===== config.mk =====
export PLATFORM = ihp-sg13g2
export DESIGN_NAME = inst_fetch_stage
export DESIGN_NICKNAME = d
export VERILOG_FILES = /design/src/rtl/inst_fetch_stage.sv
export SDC_FILE = /design/constraint.sdc
export NUM_CORES = 1
export LEC_CHECK = 0
export ABC_AREA = 1
export BUFFER_PORTS_ARGS = -buffer_cell sg13g2_buf_2
export CAP_MARGIN = 20
export CORE_MARGIN = 20
export CORE_UTILIZATION = 54
export DETAILED_ROUTE_END_ITERATION = 8
export PLACE_DENSITY = 0.92
export SKIP_LAST_GASP = 1
export SYNTH_ARGS = -nofsm -noshare
export SYNTH_HDL_FRONTEND = slang
export SYNTH_SLANG_ARGS = --single-unit

===== constraint.sdc =====
create_clock -name clk -period 2.3 [get_ports clk]
set_input_delay 0.115 -clock clk [delete_from_list [all_inputs] [get_ports clk]]
set_output_delay 0.115 -clock clk [all_outputs]
set_load 0.01 [all_outputs]

===== src/rtl/inst_fetch_stage.sv =====
// Fetch stage with IF/ID pipeline register: owns the PC, fetches over a ready
// handshake, absorbs one decode stall through a skid entry, flushes on redirect.
//
// state | meaning
// ------+-----------------------------------------------------------
// START | first cycle after reset, no fetch issued
// REQ   | fetch request to imem at pc; skid entry empty
// HOLD  | skid entry full (word fetched under stall); no request
module inst_fetch_stage #(
    parameter int unsigned      PC_W     = 32,
    parameter logic [PC_W-1:0]  RESET_PC = '0,
    parameter logic [31:0]      NOP_INST = 32'h0000_0000
) (
    input  logic            clk,
    input  logic            rst_n,
    input  logic            stall,
    input  logic            redirect,
    input  logic [PC_W-1:0] redirect_pc,
    output logic            imem_req,
    output logic [PC_W-1:0] imem_addr,
    input  logic [31:0]     imem_rdata,
    input  logic            imem_ready,
    output logic            if_valid,
    output logic [31:0]     if_inst,
    output logic [5:0]      if_opcode,
    output logic [PC_W-1:0] if_pc4
);

    typedef enum logic [1:0] {
        ST_START = 2'd0,
        ST_REQ   = 2'd1,
        ST_HOLD  = 2'd2
    } state_t;

    localparam logic [PC_W-1:0] PC_STEP  = PC_W'(4);
    localparam logic [PC_W-1:0] PC_ALIGN = ~PC_W'(3);

    state_t          state_q, state_d;
    logic [PC_W-1:0] pc_q, pc_d;
    logic            if_valid_q, if_valid_d;
    logic [31:0]     if_inst_q, if_inst_d;
    logic [5:0]      if_opcode_q, if_opcode_d;
    logic [PC_W-1:0] if_pc4_q, if_pc4_d;
    logic [31:0]     skid_inst_q, skid_inst_d;
    logic [PC_W-1:0] skid_pc4_q, skid_pc4_d;

    logic            accept;
    logic [PC_W-1:0] pc_plus4;

    assign imem_req  = (state_q == ST_REQ);
    assign imem_addr = pc_q;
    assign accept    = imem_req && imem_ready;
    assign pc_plus4  = pc_q + PC_STEP;

    assign if_valid  = if_valid_q;
    assign if_inst   = if_inst_q;
    assign if_opcode = if_opcode_q;
    assign if_pc4    = if_pc4_q;

    always_comb begin
        state_d     = state_q;
        pc_d        = pc_q;
        if_valid_d  = if_valid_q;
        if_inst_d   = if_inst_q;
        if_opcode_d = if_opcode_q;
        if_pc4_d    = if_pc4_q;
        skid_inst_d = skid_inst_q;
        skid_pc4_d  = skid_pc4_q;

        if (redirect) begin
            // The skid entry is dropped simply by leaving HOLD; its data is stale.
            pc_d        = redirect_pc & PC_ALIGN;
            if_valid_d  = 1'b0;
            if_inst_d   = NOP_INST;
            if_opcode_d = 6'd0;
            state_d     = ST_REQ;
        end else begin
            case (state_q)
                ST_START: state_d = ST_REQ;
                ST_REQ: begin
                    if (accept && !stall) begin
                        if_valid_d  = 1'b1;
                        if_inst_d   = imem_rdata;
                        if_opcode_d = imem_rdata[31:26];
                        if_pc4_d    = pc_plus4;
                        pc_d        = pc_plus4;
                    end else if (accept) begin
                        skid_inst_d = imem_rdata;
                        skid_pc4_d  = pc_plus4;
                        pc_d        = pc_plus4;
                        state_d     = ST_HOLD;
                    end else if (!stall) begin
                        if_valid_d  = 1'b0;
                        if_inst_d   = NOP_INST;
                        if_opcode_d = 6'd0;
                    end
                end
                ST_HOLD: begin
                    if (!stall) begin
                        if_valid_d  = 1'b1;
                        if_inst_d   = skid_inst_q;
                        if_opcode_d = skid_inst_q[31:26];
                        if_pc4_d    = skid_pc4_q;
                        state_d     = ST_REQ;
                    end
                end
                default: state_d = ST_START;
            endcase
        end
    end

    always_ff @(posedge clk or negedge rst_n) begin
        if (!rst_n) begin
            state_q     <= ST_START;
            pc_q        <= RESET_PC;
            if_valid_q  <= 1'b0;
            if_inst_q   <= NOP_INST;
            if_opcode_q <= 6'd0;
            if_pc4_q    <= '0;
            skid_inst_q <= NOP_INST;
            skid_pc4_q  <= '0;
        end else begin
            state_q     <= state_d;
            pc_q        <= pc_d;
            if_valid_q  <= if_valid_d;
            if_inst_q   <= if_inst_d;
            if_opcode_q <= if_opcode_d;
            if_pc4_q    <= if_pc4_d;
            skid_inst_q <= skid_inst_d;
            skid_pc4_q  <= skid_pc4_d;
        end
    end

endmodule


===== ihp-sg13g2_excerpts/config.mk =====
# From ihp-sg13g2/config.mk (excerpt)
# A value set with ?= is a default, which the design's own settings replace.
export DONT_USE_CELLS += \
sg13g2_lgcp_1 \
sg13g2_sighold \
sg13g2_slgcp_1 \
sg13g2_dfrbp_2
export CORE_MARGIN ?= 17.5
export PLACE_DENSITY ?= 0.65
export MIN_ROUTING_LAYER    ?= Metal2
export MAX_ROUTING_LAYER    ?= Metal5

===== ihp-sg13g2_excerpts/tech.lef =====
# From ihp-sg13g2/lef/sg13g2_tech.lef (excerpt)
LAYER Metal2
  TYPE ROUTING ;
  DIRECTION VERTICAL ;
  PITCH 0.48 ;
  WIDTH 0.20 ;
END Metal2
LAYER Metal3
  TYPE ROUTING ;
  DIRECTION HORIZONTAL ;
  PITCH 0.42 ;
  WIDTH 0.20 ;
END Metal3
LAYER Metal4
  TYPE ROUTING ;
  DIRECTION VERTICAL ;
  PITCH 0.48 ;
  WIDTH 0.20 ;
END Metal4
LAYER Metal5
  TYPE ROUTING ;
  DIRECTION HORIZONTAL ;
  PITCH 0.42 ;
  WIDTH 0.20 ;
END Metal5
# From ihp-sg13g2/lef/sg13g2_stdcell.lef (excerpt)
SITE CoreSite
  CLASS CORE ;
  SIZE 0.48 BY 3.78 ;
END CoreSite

===== ihp-sg13g2_excerpts/setRC.tcl =====
# From ihp-sg13g2/setRC.tcl (excerpt)
# kohm/um and pF/um, for estimates until the routed wires are extracted.
set_layer_rc -layer Metal2 -resistance 2.53519E-03 -capacitance 1.69121E-04
set_layer_rc -layer Metal3 -resistance 1.54329E-03 -capacitance 1.82832E-04
set_layer_rc -layer Metal4 -resistance 6.31424E-04 -capacitance 1.66454E-04
set_layer_rc -layer Metal5 -resistance 6.84051E-04 -capacitance 8.57431E-05
set_wire_rc -signal -resistance 2.07259E-03 -capacitance 1.73072E-04
set_wire_rc -clock -resistance 2.48603E-03 -capacitance 1.44812E-04

===== ihp-sg13g2_excerpts/cells.lib =====
/* Excerpt of the cell library that the flow read, with its values unchanged. It holds, for a
   selection of cell families, the type with the most total area after synthesis of run 1. Some
   cells of the worst setup path after layout of run 1 are included. Some of that path's arcs have
   their delay table, in full. The other tables are samples, cut to their first index points. Other
   cells, attributes and tables are omitted. */
/* ihp-sg13g2/lib/sg13g2_stdcell_typ_1p20V_25C.lib */
library (sg13g2_stdcell_typ_1p20V_25C) {
  delay_model : table_lookup;
  capacitive_load_unit (1,pf);
  leakage_power_unit : "1pW";
  time_unit : "1ns";
  voltage_unit : "1V";
  nom_temperature : 25;
  nom_voltage : 1.2;
  operating_conditions (sg13g2_stdcell_typ_1p20V_25C) {
    process : 1;
    temperature : 25;
    voltage : 1.2;
  }
  power_lut_template (POWER_7x7ds1) {
    variable_1 : input_transition_time;
    variable_2 : total_output_net_capacitance;
  }
  lu_table_template (TIMING_DELAY_7x7ds1) {
    variable_1 : input_net_transition;
    variable_2 : total_output_net_capacitance;
  }
  power_lut_template (passive_POWER_7x1ds1) {
    variable_1 : input_transition_time;
  }
  cell (sg13g2_buf_4) {
    area : 14.5152;
    pin (X) {
      direction : "output";
      function : "A";
      timing () {
        related_pin : "A";
        timing_sense : positive_unate;
        timing_type : combinational;
        cell_fall (TIMING_DELAY_7x7ds1) {
          index_1 ("0.0186, 0.0966, 0.174, 0.3294, 0.6408, 1.263, 2.5074");
          index_2 ("0.001, 0.0936, 0.156, 0.2592, 0.432, 0.72, 1.2");
          values ( \
            "0.0624446, 0.126646, 0.162059, 0.219971, 0.3164, 0.47678, 0.744084", \
            "0.0998451, 0.165055, 0.200625, 0.258456, 0.354944, 0.515315, 0.782426", \
            "0.124525, 0.191821, 0.227359, 0.285247, 0.381483, 0.541902, 0.809068", \
            "0.159644, 0.231784, 0.267445, 0.325087, 0.421314, 0.581694, 0.848629", \
            "0.206049, 0.287523, 0.324136, 0.381138, 0.476863, 0.636349, 0.903047", \
            "0.260422, 0.356317, 0.393672, 0.451581, 0.546171, 0.704788, 0.970741", \
            "0.316414, 0.433542, 0.476436, 0.536923, 0.632485, 0.792146, 1.05667" \
          );
        }
      }
    }
    pin (A) {
      direction : "input";
      capacitance : 0.00370215;
    }
  }
  cell (sg13g2_dfrbpq_1) {
    area : 48.9888;
    cell_leakage_power : 510.516;
    pin (Q) {
      direction : "output";
      function : "IQ";
      timing () {
        related_pin : "CLK";
        timing_sense : non_unate;
        timing_type : rising_edge;
        cell_rise (TIMING_DELAY_7x7ds1) {
          index_1 ("0.0186, 0.0966, 0.174, 0.3294, 0.6408, 1.263, 2.5074");
          index_2 ("0.001, 0.0234, 0.039, 0.0648, 0.108, 0.18, 0.3");
          values ( \
            "0.156312, 0.221556, 0.264872, 0.336742, 0.456284, 0.655461, 0.98727", \
            "0.193883, 0.259702, 0.303134, 0.374646, 0.494267, 0.693571, 1.02603", \
            "0.219552, 0.28525, 0.328671, 0.400172, 0.519756, 0.718981, 1.05283", \
            "0.258003, 0.323679, 0.367198, 0.438686, 0.558207, 0.75734, 1.0894", \
            "0.313349, 0.378983, 0.422406, 0.494019, 0.613563, 0.812697, 1.14462", \
            "0.389671, 0.455303, 0.498808, 0.570266, 0.689911, 0.889149, 1.22102", \
            "0.492522, 0.55849, 0.601935, 0.673454, 0.793027, 0.992345, 1.32417" \
          );
        }
      }
    }
    pin (CLK) {
      direction : "input";
      capacitance : 0.00276968;
      internal_power () {
        rise_power (passive_POWER_7x1ds1) {
          index_1 ("0.0186, 0.0966, 0.174");
          values ( \
            "0.0110468, 0.0106605, 0.0106869" \
          );
        }
      }
    }
    pin (D) {
      direction : "input";
      capacitance : 0.00141962;
    }
    pin (RESET_B) {
      direction : "input";
      capacitance : 0.00508666;
    }
    ff (IQ,IQN) {
      clear : "RESET_B'";
      clocked_on : "CLK";
      next_state : "D";
    }
  }
  cell (sg13g2_nand2_1) {
    area : 7.2576;
    cell_leakage_power : 81.2456;
    pin (Y) {
      direction : "output";
      function : "!(A*B)";
    }
    pin (A) {
      direction : "input";
      capacitance : 0.00288593;
    }
    pin (B) {
      direction : "input";
      capacitance : 0.00297812;
    }
  }
  cell (sg13g2_nor3_2) {
    area : 16.3296;
    pin (Y) {
      direction : "output";
      function : "!(A+B+C)";
      timing () {
        related_pin : "A";
        timing_sense : negative_unate;
        timing_type : combinational;
        cell_rise (TIMING_DELAY_7x7ds1) {
          index_1 ("0.0186, 0.0966, 0.174, 0.3294, 0.6408, 1.263, 2.5074");
          index_2 ("0.001, 0.0468, 0.078, 0.1296, 0.216, 0.36, 0.6");
          values ( \
            "0.0698204, 0.274513, 0.411829, 0.638429, 1.01783, 1.65016, 2.70379", \
            "0.0948904, 0.301871, 0.439684, 0.66699, 1.04692, 1.67923, 2.73304", \
            "0.109775, 0.323608, 0.461461, 0.688967, 1.06903, 1.70201, 2.75691", \
            "0.128533, 0.362803, 0.502901, 0.731004, 1.11134, 1.74478, 2.79978", \
            "0.149125, 0.428172, 0.57874, 0.814054, 1.19694, 1.83053, 2.88534", \
            "0.168562, 0.527175, 0.698296, 0.957682, 1.35908, 2.00138, 3.05584", \
            "0.199321, 0.666973, 0.881741, 1.18385, 1.63132, 2.31513, 3.39595" \
          );
        }
      }
    }
    pin (A) {
      direction : "input";
      capacitance : 0.00575969;
    }
    pin (B) {
      direction : "input";
      capacitance : 0.0057518;
    }
    pin (C) {
      direction : "input";
      capacitance : 0.00557185;
    }
  }
  cell (sg13g2_o21ai_1) {
    area : 9.072;
    cell_leakage_power : 126.64;
    pin (Y) {
      direction : "output";
      function : "!((A1+A2)*B1)";
      internal_power () {
        related_pin : "B1";
        rise_power (POWER_7x7ds1) {
          index_1 ("0.0186, 0.0966");
          index_2 ("0.001, 0.0234");
          values ( \
            "0.00172614, 0.00224959", \
            "0.00156982, 0.00200902" \
          );
        }
      }
    }
    pin (A1) {
      direction : "input";
      capacitance : 0.00337155;
    }
    pin (A2) {
      direction : "input";
      capacitance : 0.0033406;
    }
    pin (B1) {
      direction : "input";
      capacitance : 0.00320963;
    }
  }
}

---- Use of the excerpt's cells after synthesis of run 1 ----
cells by type
  cell type         count  total area (um2)
  dfrbpq_1          157    7691.2
  o21ai_1           128    1161.2
  nand2_1           112    812.9
  nor3_2            4      65.3
  other types (18)  331    3149.4
  total             732    12880.0

---- Slew, load and delay along the final worst setup path of run 1 ----
With extracted wires. A load is pins plus wire; the timer also models wire resistance, so a delay can differ from the table's value at that load.
launch
  path type ............................... register -> register
  clock arrival at the launching flip-flop .. 0.3662 ns
arcs
  cell type  pins      edge in and out  wire delay to the input (ns)  input transition (ns)  fanout  output load (pF)  arc delay (ns)  arrival at the output (ns)
  dfrbpq_1   CLK to Q  rise to rise     0.0000                        0.0269                 5       0.0338            0.2544          0.6206
  inv_1      A to Y    rise to fall     0.0005                        0.1425                 1       0.0085            0.0769          0.6980
  nor3_2     C to Y    fall to rise     0.0001                        0.0538                 3       0.0142            0.1170          0.8151
  nand4_1    B to Y    rise to fall     0.0001                        0.1230                 2       0.0119            0.1948          1.0100
  nor3_2     B to Y    fall to rise     0.0002                        0.1664                 3       0.0156            0.1724          1.1826
  nand4_1    A to Y    rise to fall     0.0001                        0.1399                 1       0.0049            0.1278          1.3105
  buf_2      A to X    fall to fall     0.0001                        0.1059                 4       0.0308            0.1407          1.4512
  nor3_2     B to Y    fall to rise     0.0011                        0.0608                 2       0.0089            0.1136          1.5659
  nand4_1    A to Y    rise to fall     0.0001                        0.0959                 1       0.0055            0.1205          1.6864
  buf_4      A to X    fall to fall     0.0000                        0.1040                 3       0.0211            0.1163          1.8028
  nor3_2     A to Y    fall to rise     0.0006                        0.0327                 5       0.0246            0.1798          1.9832
  buf_1      A to X    rise to rise     0.0003                        0.1858                 1       0.0049            0.1178          2.1012
  buf_1      A to X    rise to rise     0.0001                        0.0357                 1       0.0067            0.0736          2.1749
  buf_1      A to X    rise to rise     0.0001                        0.0366                 1       0.0095            0.0824          2.2574
  a21oi_2    B1 to Y   rise to fall     0.0002                        0.0476                 3       0.0199            0.0534          2.3110
  o21ai_1    A1 to Y   fall to rise     0.0004                        0.0774                 1       0.0041            0.1104          2.4218
  o21ai_1    B1 to Y   rise to fall     0.0000                        0.0878                 1       0.0053            0.0702          2.4920
end of the path
  arrival ................................. 2.4920 ns
  data required time ...................... 2.5403 ns
  setup slack ............................. 0.0482 ns

==> results.ini, run 1 <==
[run_status]
status=finished with violations
violations=max-fanout violations

[timing]
max_freq_mhz=444
maxSlewViolCount=0
post-route-period-util_pct=97.9
worstMarginPinSlew_ns=0.336
whs_ns=0.0529
setup_viol=0
setup_ws_ns=0.0482
fanout_violations=1
maxSlewHeadroom_pct=86.6
skew_ns=0.00726
fin_crit_ns=2.25
hold_violations=0

[cells_and_area]
fill_cells=824
num_antenna_cells=0
nets=1139
multi_input_area_mm2=0.00436
syn_to_final_growth_pct=34.9
final_common_cell=buf_2
seq_area_mm2=0.00769
drive_above_1_share_pct=21.0
layout_common_cells=buf_2, dfrbpq_1, o21ai_1

[route]
drt_first_pass_iters=4
detail-route-antenna-nets=0
vias=7202
avgRoutedWirePerCell_um=33.2
vias_per_cell=6.72
wl_um=35500
wl_metal4_um=2910
wl_metal3_um=14400
metal2_length_um=18200
drt_iter0_markers=613
drc_errors=0

[grt]
grt_max_degree=17
antenna_found_initial=0
grt_pass1_wl_um=51200
gr-total-overflow=0
grt_pass1_vias=6824
track_usage_pct=11.9

[floorplanning]
ios=173
die_w_um=194
num_rows=40
die_y_um=194
floorplan.initialDensity_pct=55.3
nWellTaps=0
dieArea_mm2=0.0378
core_area_mm2=0.0233

[cts]
cts_buffer_depth=3
cts.sinks=157
cts_tree=built
clockRootBuffer=buf_8
path_clk_slew_ns=0.03
cts_buffers=49
insertion_delay_ns=0.37
cts.htree.levels=5

[power]
pwr_density_cell_mw_per_mm2=502
ir_drop_uv=5470
p_leak_nw=549

[worst_setup_path]
rrSetupSlack_ns=0.05
reg2reg_depth=16
cp-startpoint=imem_addr[4]
crit_arrival_ns=2.49
crit_path_end_kind=register
endpoint=if_pc4[28]
cp_common_cell=nor3_2
crit_path_max_incr_delay_ns=0.25
path_class=reg2reg
cp-start-kind=register
cp_max_fo=5
crit_slowest_cell=dfrbpq_1
rr_endpoint=if_pc4[28]
required_ns=2.54
r2r_start=imem_addr[4]
worstPathCellList=inv_1, nor3_2, nand4_1, nor3_2, nand4_1, buf_2, nor3_2, nand4_1, buf_4, nor3_2, buf_1, buf_1, buf_1, a21oi_2, o21ai_1, o21ai_1

[yosys]
avgSynthCellArea_um2=17.6
yosysSeqAreaShare_pct=59.7
ys_ff_latch=157
syn_inst=732
ys_warn_count=1
synth_cell_types=22
syn_area_mm2=0.0129

[placement]
gp_congestion=0.576
dp_hpwl_um=21800
port_buffers=166
pre_cts_slack_ns=-0.0428

[run]
maxCapViolCount=0

[hold_path]
hp-class=in2reg

==> Yosys cell counts <==
master,number,area [µm²]
a21o_1,9,114
a21oi_1,42,381
a22oi_1,59,640
and2_1,3,27.2
and3_1,1,12.7
buf_1,53,385
buf_2,1,9.07
buf_8,1,23.6
dfrbpq_1,157,7690
inv_1,76,414
mux2_1,32,581
nand2_1,112,813
nand2_2,1,10.9
nand2b_1,4,36.3
nand3_1,8,72.6
nand4_1,4,43.5
nor2_1,18,131
nor3_2,4,65.3
o21ai_1,128,1160
tielo,1,7.26
xnor2_1,15,218
xor2_1,3,43.5
==> repair_timing <==
item | CTS | global route
pin swaps | 1 | 10
gates resized for setup | 0 | 4
setup buffers | 2 | 15
hold buffers | 65 | 0
hold endpoints to repair | 95 | 0
setup endpoints to repair | 5 | 16
==> worst min path at each step <==
| stage | startpoint | endpoint | slack [ns] | cells past startpoint |
|---|---|---|---|---|
| 2_1_floorplan | rst_n | if_inst[0] | 0.21 | 0 |
| 3_3_place_gp | skid_pc4_q[6] | skid_pc4_q[6] | 0.28 | 2 |
| 3_5_place_dp | if_inst[21] | if_inst[21] | 0.28 | 2 |
| 4_1_cts | imem_ready | state_q[0] | 0.04 | 4 |
| 5_1_grt | imem_ready | state_q[0] | 0.05 | 4 |
| 6_report | imem_ready | state_q[0] | 0.05 | 4 |
==> cell families after synthesis <==
family,synth area share (%)
AO/OA/AOI/OAI,17.8
XOR/XNOR,2.03
buffers and inverters,6.45
flip-flops,59.7
multiplexers,4.51
other,0.0563
AND/OR/NAND/NOR,9.41
==> per-layer routing <==
| layer | vias up | share of wire, % | GRT usage, % |
|---|---|---|---|
| Metal3 | 446 | 40 | 17.1 |
| Metal1 | 3277 | - | - |
| Metal5 | - | 0.096 | 0 |
| Metal2 | 3473 | 51 | 31.9 |
| Metal4 | 6 | 8.2 | 0.653 |
==> stage by stage <==
stage	power (W)	cells	area, µm²	TNS (ns)	util, %
6_report	0.00872	1071	17400	0	74.6
5_1_grt	0.00899	1071	17400	-0.274	74.6
4_1_cts	0.00866	1056	17300	0	74.1
3_5_place_dp	0.00559	937	14700	-0.0428	62.9
3_3_place_gp	0.00554	937	14700	0	62.9
2_1_floorplan	0.00510	735	12900	0	-
==> power by group <==
| group | total [W] | switching [W] | internal [W] |
|---|---|---|---|
| logic | 0.00107 | 0.000579 | 0.000489 |
| clock network | 0.00302 | 0.000951 | 0.00207 |
| registers | 0.00464 | 0.000219 | 0.00442 |
==> worst max-delay path: cells and delay by family, from the launching register on <==
family / cells / cell delay, ns
and+or+nand+nor: 7 / 1.02
DFF: 1 / 0.25
AOI/OAI and AO/OA: 3 / 0.23
buffers and inverters: 6 / 0.61
==> final cells by class <==
class                   instances  area share [%]
clock inverters                 3          0.0940
flip-flops and latches        157            44.3
multi-input cells             443            25.1
inverters                      76            2.38
clock buffers                  49            8.66
tie cells                       4           0.167
repair buffers                339            19.3
==> flip-flops by register name, summed over array words and instances (netlist names) <==
| register | count |
|---|---|
| skid_pc4_q | 30 |
| skid_inst_q | 32 |
| state_q | 2 |
| imem_addr | 30 |
| if_pc4 | 30 |
| if_inst | 32 |
| if_valid | 1 |
No activity file was read; power rests on OpenSTA's default activity.
==> run 2, diff against run 1 <==
--- a/config.mk
+++ b/config.mk
@@ -11,6 +11,7 @@
 export CORE_MARGIN = 20
 export CORE_UTILIZATION = 54
 export DETAILED_ROUTE_END_ITERATION = 8
+export GPL_ROUTABILITY_DRIVEN = 1
 export PLACE_DENSITY = 0.92
 export SKIP_LAST_GASP = 1
 export SYNTH_ARGS = -nofsm -noshare
==> constraint.sdc (replaced) <==
create_clock -name clk -period 2.3 [get_ports clk]
set_input_delay 0.575 -clock clk [delete_from_list [all_inputs] [get_ports clk]]
set_output_delay 0.575 -clock clk [all_outputs]
set_load 0.01 [all_outputs]
==> run 2 against run 1 <==
The flow still finishes with violations (max-fanout violations). Combinational power down 9.6%. Clock power shrank 2%. Critical path depth unchanged. Die area unchanged. Final cell count fell by 7.0%. Hold slack gained 0.23 ns. Via count down 13%. Critical path type unchanged.
==> results.ini, run 2 (synthesized netlist as in run 1, its figures left out) <==
[cts]
cts_tree=built  ; unchanged
clockRootBuffer=buf_8  ; unchanged
insertion_delay_ns=0.37  ; about the same
cts_buffer_depth=3  ; unchanged
postCtsHoldBufs=0  ; was 65
cts.htree.levels=5  ; unchanged
cts_buffers=49  ; unchanged
path_clk_slew_ns=0.02  ; was 0.03 ns
ctsResizeCount=0  ; unchanged
cts.sinks=157  ; unchanged

[route]
vias_per_cell=6.30  ; was 6.72
drt_iter0_markers=482  ; was 613
drt_first_pass_iters=5  ; was 4
vias=6279  ; was 7202
wl_um=29300  ; was 35500 µm
drc_errors=0  ; unchanged
avgRoutedWirePerCell_um=29.4  ; was 33.2 µm
detail-route-antenna-nets=0  ; unchanged

[power]
internal_power_w=0.00691  ; was 0.00697 W
clockPowerShare_pct=34.7  ; was 34.6%
p_leak_nw=580  ; was 549 nW
combPwrFrac_pct=11.3  ; was 12.2%
pwr_density_cell_mw_per_mm2=527  ; was 502 mW/mm²
ir_drop_uv=8610  ; was 5470 µV
p_sw_w=0.00164  ; was 0.00175 W
p_sw_share_pct=19.2  ; was 20.0%
p_seq_share_pct=54.0  ; was 53.2%

[timing]
whs_ns=0.287  ; was 0.0529 ns
setup_viol=0  ; unchanged
hold_violations=0  ; unchanged
fin_crit_ns=2.24  ; was 2.25 ns
worstMarginPinSlew_ns=0.452  ; was 0.336 ns
maxSlewHeadroom_pct=82.0  ; was 86.6%
post-route-period-util_pct=97.5  ; was 97.9%
maxSlewViolCount=0  ; unchanged
fanout_violations=1  ; unchanged
skew_ns=0.0115  ; was 0.00726 ns
max_freq_mhz=446  ; was 444 MHz

[hold_path]
hp-class=reg2reg  ; was in2reg
holdPathStages=2  ; was 4

[worst_setup_path]
required_ns=2.55  ; was 2.54 ns
worstPathCellList=nand2_2, nor3_2, nand4_1, nor3_2, nand4_1, buf_1, nor3_2, nand4_1, buf_2, nor3_2, buf_1, nand3_1, nand2_1, nand3_1, nand2_1, nand2_1  ; was inv_1, nor3_2, nand4_1, nor3_2, nand4_1, buf_2, nor3_2, nand4_1, buf_4, nor3_2, buf_1, buf_1, buf_1, a21oi_2, o21ai_1, o21ai_1
cp_max_fo=4  ; was 5
cp_common_cell=nor3_2  ; unchanged
crit_path_max_incr_delay_ns=0.22  ; was 0.25 ns
crit_path_end_kind=register  ; unchanged
endpoint=if_pc4[31]  ; was if_pc4[28]
reg2reg_depth=16  ; unchanged
rrSetupSlack_ns=0.06  ; was 0.05 ns
crit_arrival_ns=2.49  ; about the same
r2r_start=imem_addr[3]  ; was imem_addr[4]
cp-startpoint=imem_addr[3]  ; was imem_addr[4]
path_class=reg2reg  ; unchanged
rr_endpoint=if_pc4[31]  ; was if_pc4[28]
cp-start-kind=register  ; unchanged
crit_slowest_cell=dfrbpq_1  ; unchanged

[grt]
antenna_found_initial=0  ; unchanged
track_usage_pct=10.1  ; was 11.9%
use_metal3_pct=16.2  ; was 17.1%
use_metal2_pct=25.1  ; was 31.9%
grt_pass1_vias=6412  ; was 6824
gr-total-overflow=0  ; unchanged
grt_max_degree=17  ; unchanged
grt_pass1_wl_um=44400  ; was 51200 µm
globalRoute.busiestLayer=Metal2  ; unchanged
grt_util_metal4_pct=0.198  ; was 0.653%

[cells_and_area]
layout_common_cells=buf_2, dfrbpq_1, o21ai_1  ; unchanged
syn_to_final_growth_pct=26.0  ; was 34.9%
nets=1064  ; was 1139
final_common_cell=buf_2  ; unchanged
num_antenna_cells=0  ; unchanged
instances_no_fill=996  ; was 1071
drive_above_1_share_pct=22.7  ; was 21.0%
fill_cells=1002  ; was 824
multi_input_area_mm2=0.00435  ; was 0.00436 mm²
seq_area_mm2=0.00769  ; about the same

[floorplanning]
nWellTaps=0  ; unchanged
num_rows=40  ; unchanged
die_w_um=194  ; unchanged
ios=173  ; unchanged
core_area_mm2=0.0233  ; unchanged
floorplan.initialDensity_pct=55.3  ; unchanged
dieArea_mm2=0.0378  ; unchanged
die_y_um=194  ; unchanged

[placement]
dp_hpwl_um=21800  ; about the same
port_buffers=166  ; unchanged
placed_cells=938  ; was 937
gp_congestion=0.580  ; was 0.576

[run]
maxCapViolCount=0  ; unchanged

[run_status]
violations=max-fanout violations  ; unchanged
status=finished with violations  ; unchanged

run 2: cell types whose count changed in the layout (fill, tap and decap cells not counted), sizes merged:
cell         before  now
dlygate4sd3      65    0
buf             323  313
run 2: per-layer routing:
| metal | wire length [µm] | share of wire, % | vias to the layer above |
|---|---|---|---|
| Metal1 | - | - | 3124 |
| Metal2 | 15200 | 52 | 2952 |
| Metal3 | 13100 | 45 | 203 |
| Metal4 | 1020 | 3.5 | 0 |
| Metal5 | 0 | 0 | - |
run 2: worst min-delay path by stage:
stage                  start             to
2_1_floorplan  skid_pc4_q[5]  skid_pc4_q[5]
3_3_place_gp   skid_pc4_q[6]  skid_pc4_q[6]
3_5_place_dp      if_inst[5]     if_inst[5]
4_1_cts          if_inst[16]    if_inst[16]
5_1_grt          if_inst[10]    if_inst[10]
6_report         if_inst[16]    if_inst[16]
run 2: power by group through the flow:
stage,sequential (W),clock (W),combinational (W)
final,0.00462,0.00297,0.000967
after global routing,0.00466,0.00312,0.00107
after CTS,0.00462,0.00299,0.000974
after detailed placement,0.00464,0,0.000958
after global placement,0.00462,0,0.000927
after floorplan,0.00465,0,0.000442
run 2: final cells by class:
| class | count | share of cell area (%) |
|---|---|---|
| Clock buffer | 49 | 9.26 |
| Clock inverter | 3 | 0.101 |
| Inverter | 76 | 2.55 |
| Multi-Input combinational cell | 443 | 26.8 |
| Sequential cell | 157 | 47.4 |
| Tie cell | 4 | 0.179 |
| Timing Repair Buffer | 264 | 13.7 |
run 2: stage by stage:
stage / area, µm² / setup slack [ns] / power, W / TNS (ns) / utilization (%)
final: 16200 / 0.0573 / 0.00855 / 0 / 69.7
after floorplan: 12900 / 0.186 / 0.00510 / 0 / -
after detailed placement: 14700 / 0.0180 / 0.00560 / 0 / 63.0
after CTS: 16200 / 0.0860 / 0.00858 / 0 / 69.6
after global placement: 14700 / 0.136 / 0.00554 / 0 / 63.0
after global routing: 16200 / -0.101 / 0.00884 / -0.289 / 69.7
run 2: timing repair:
| item | in CTS | in global routing |
|---|---|---|
| setup buffers | 2 | 4 |
| pin swaps | 1 | 2 |
| endpoints found under the setup margin | 4 | 12 |
run 2: critical path, delay by kind of cell, from the launching register on:
| kind | cells | cell delay, ns |
|---|---|---|
| simple gates | 13 | 1.50 |
| buf+inv | 3 | 0.40 |
| flops | 1 | 0.22 |
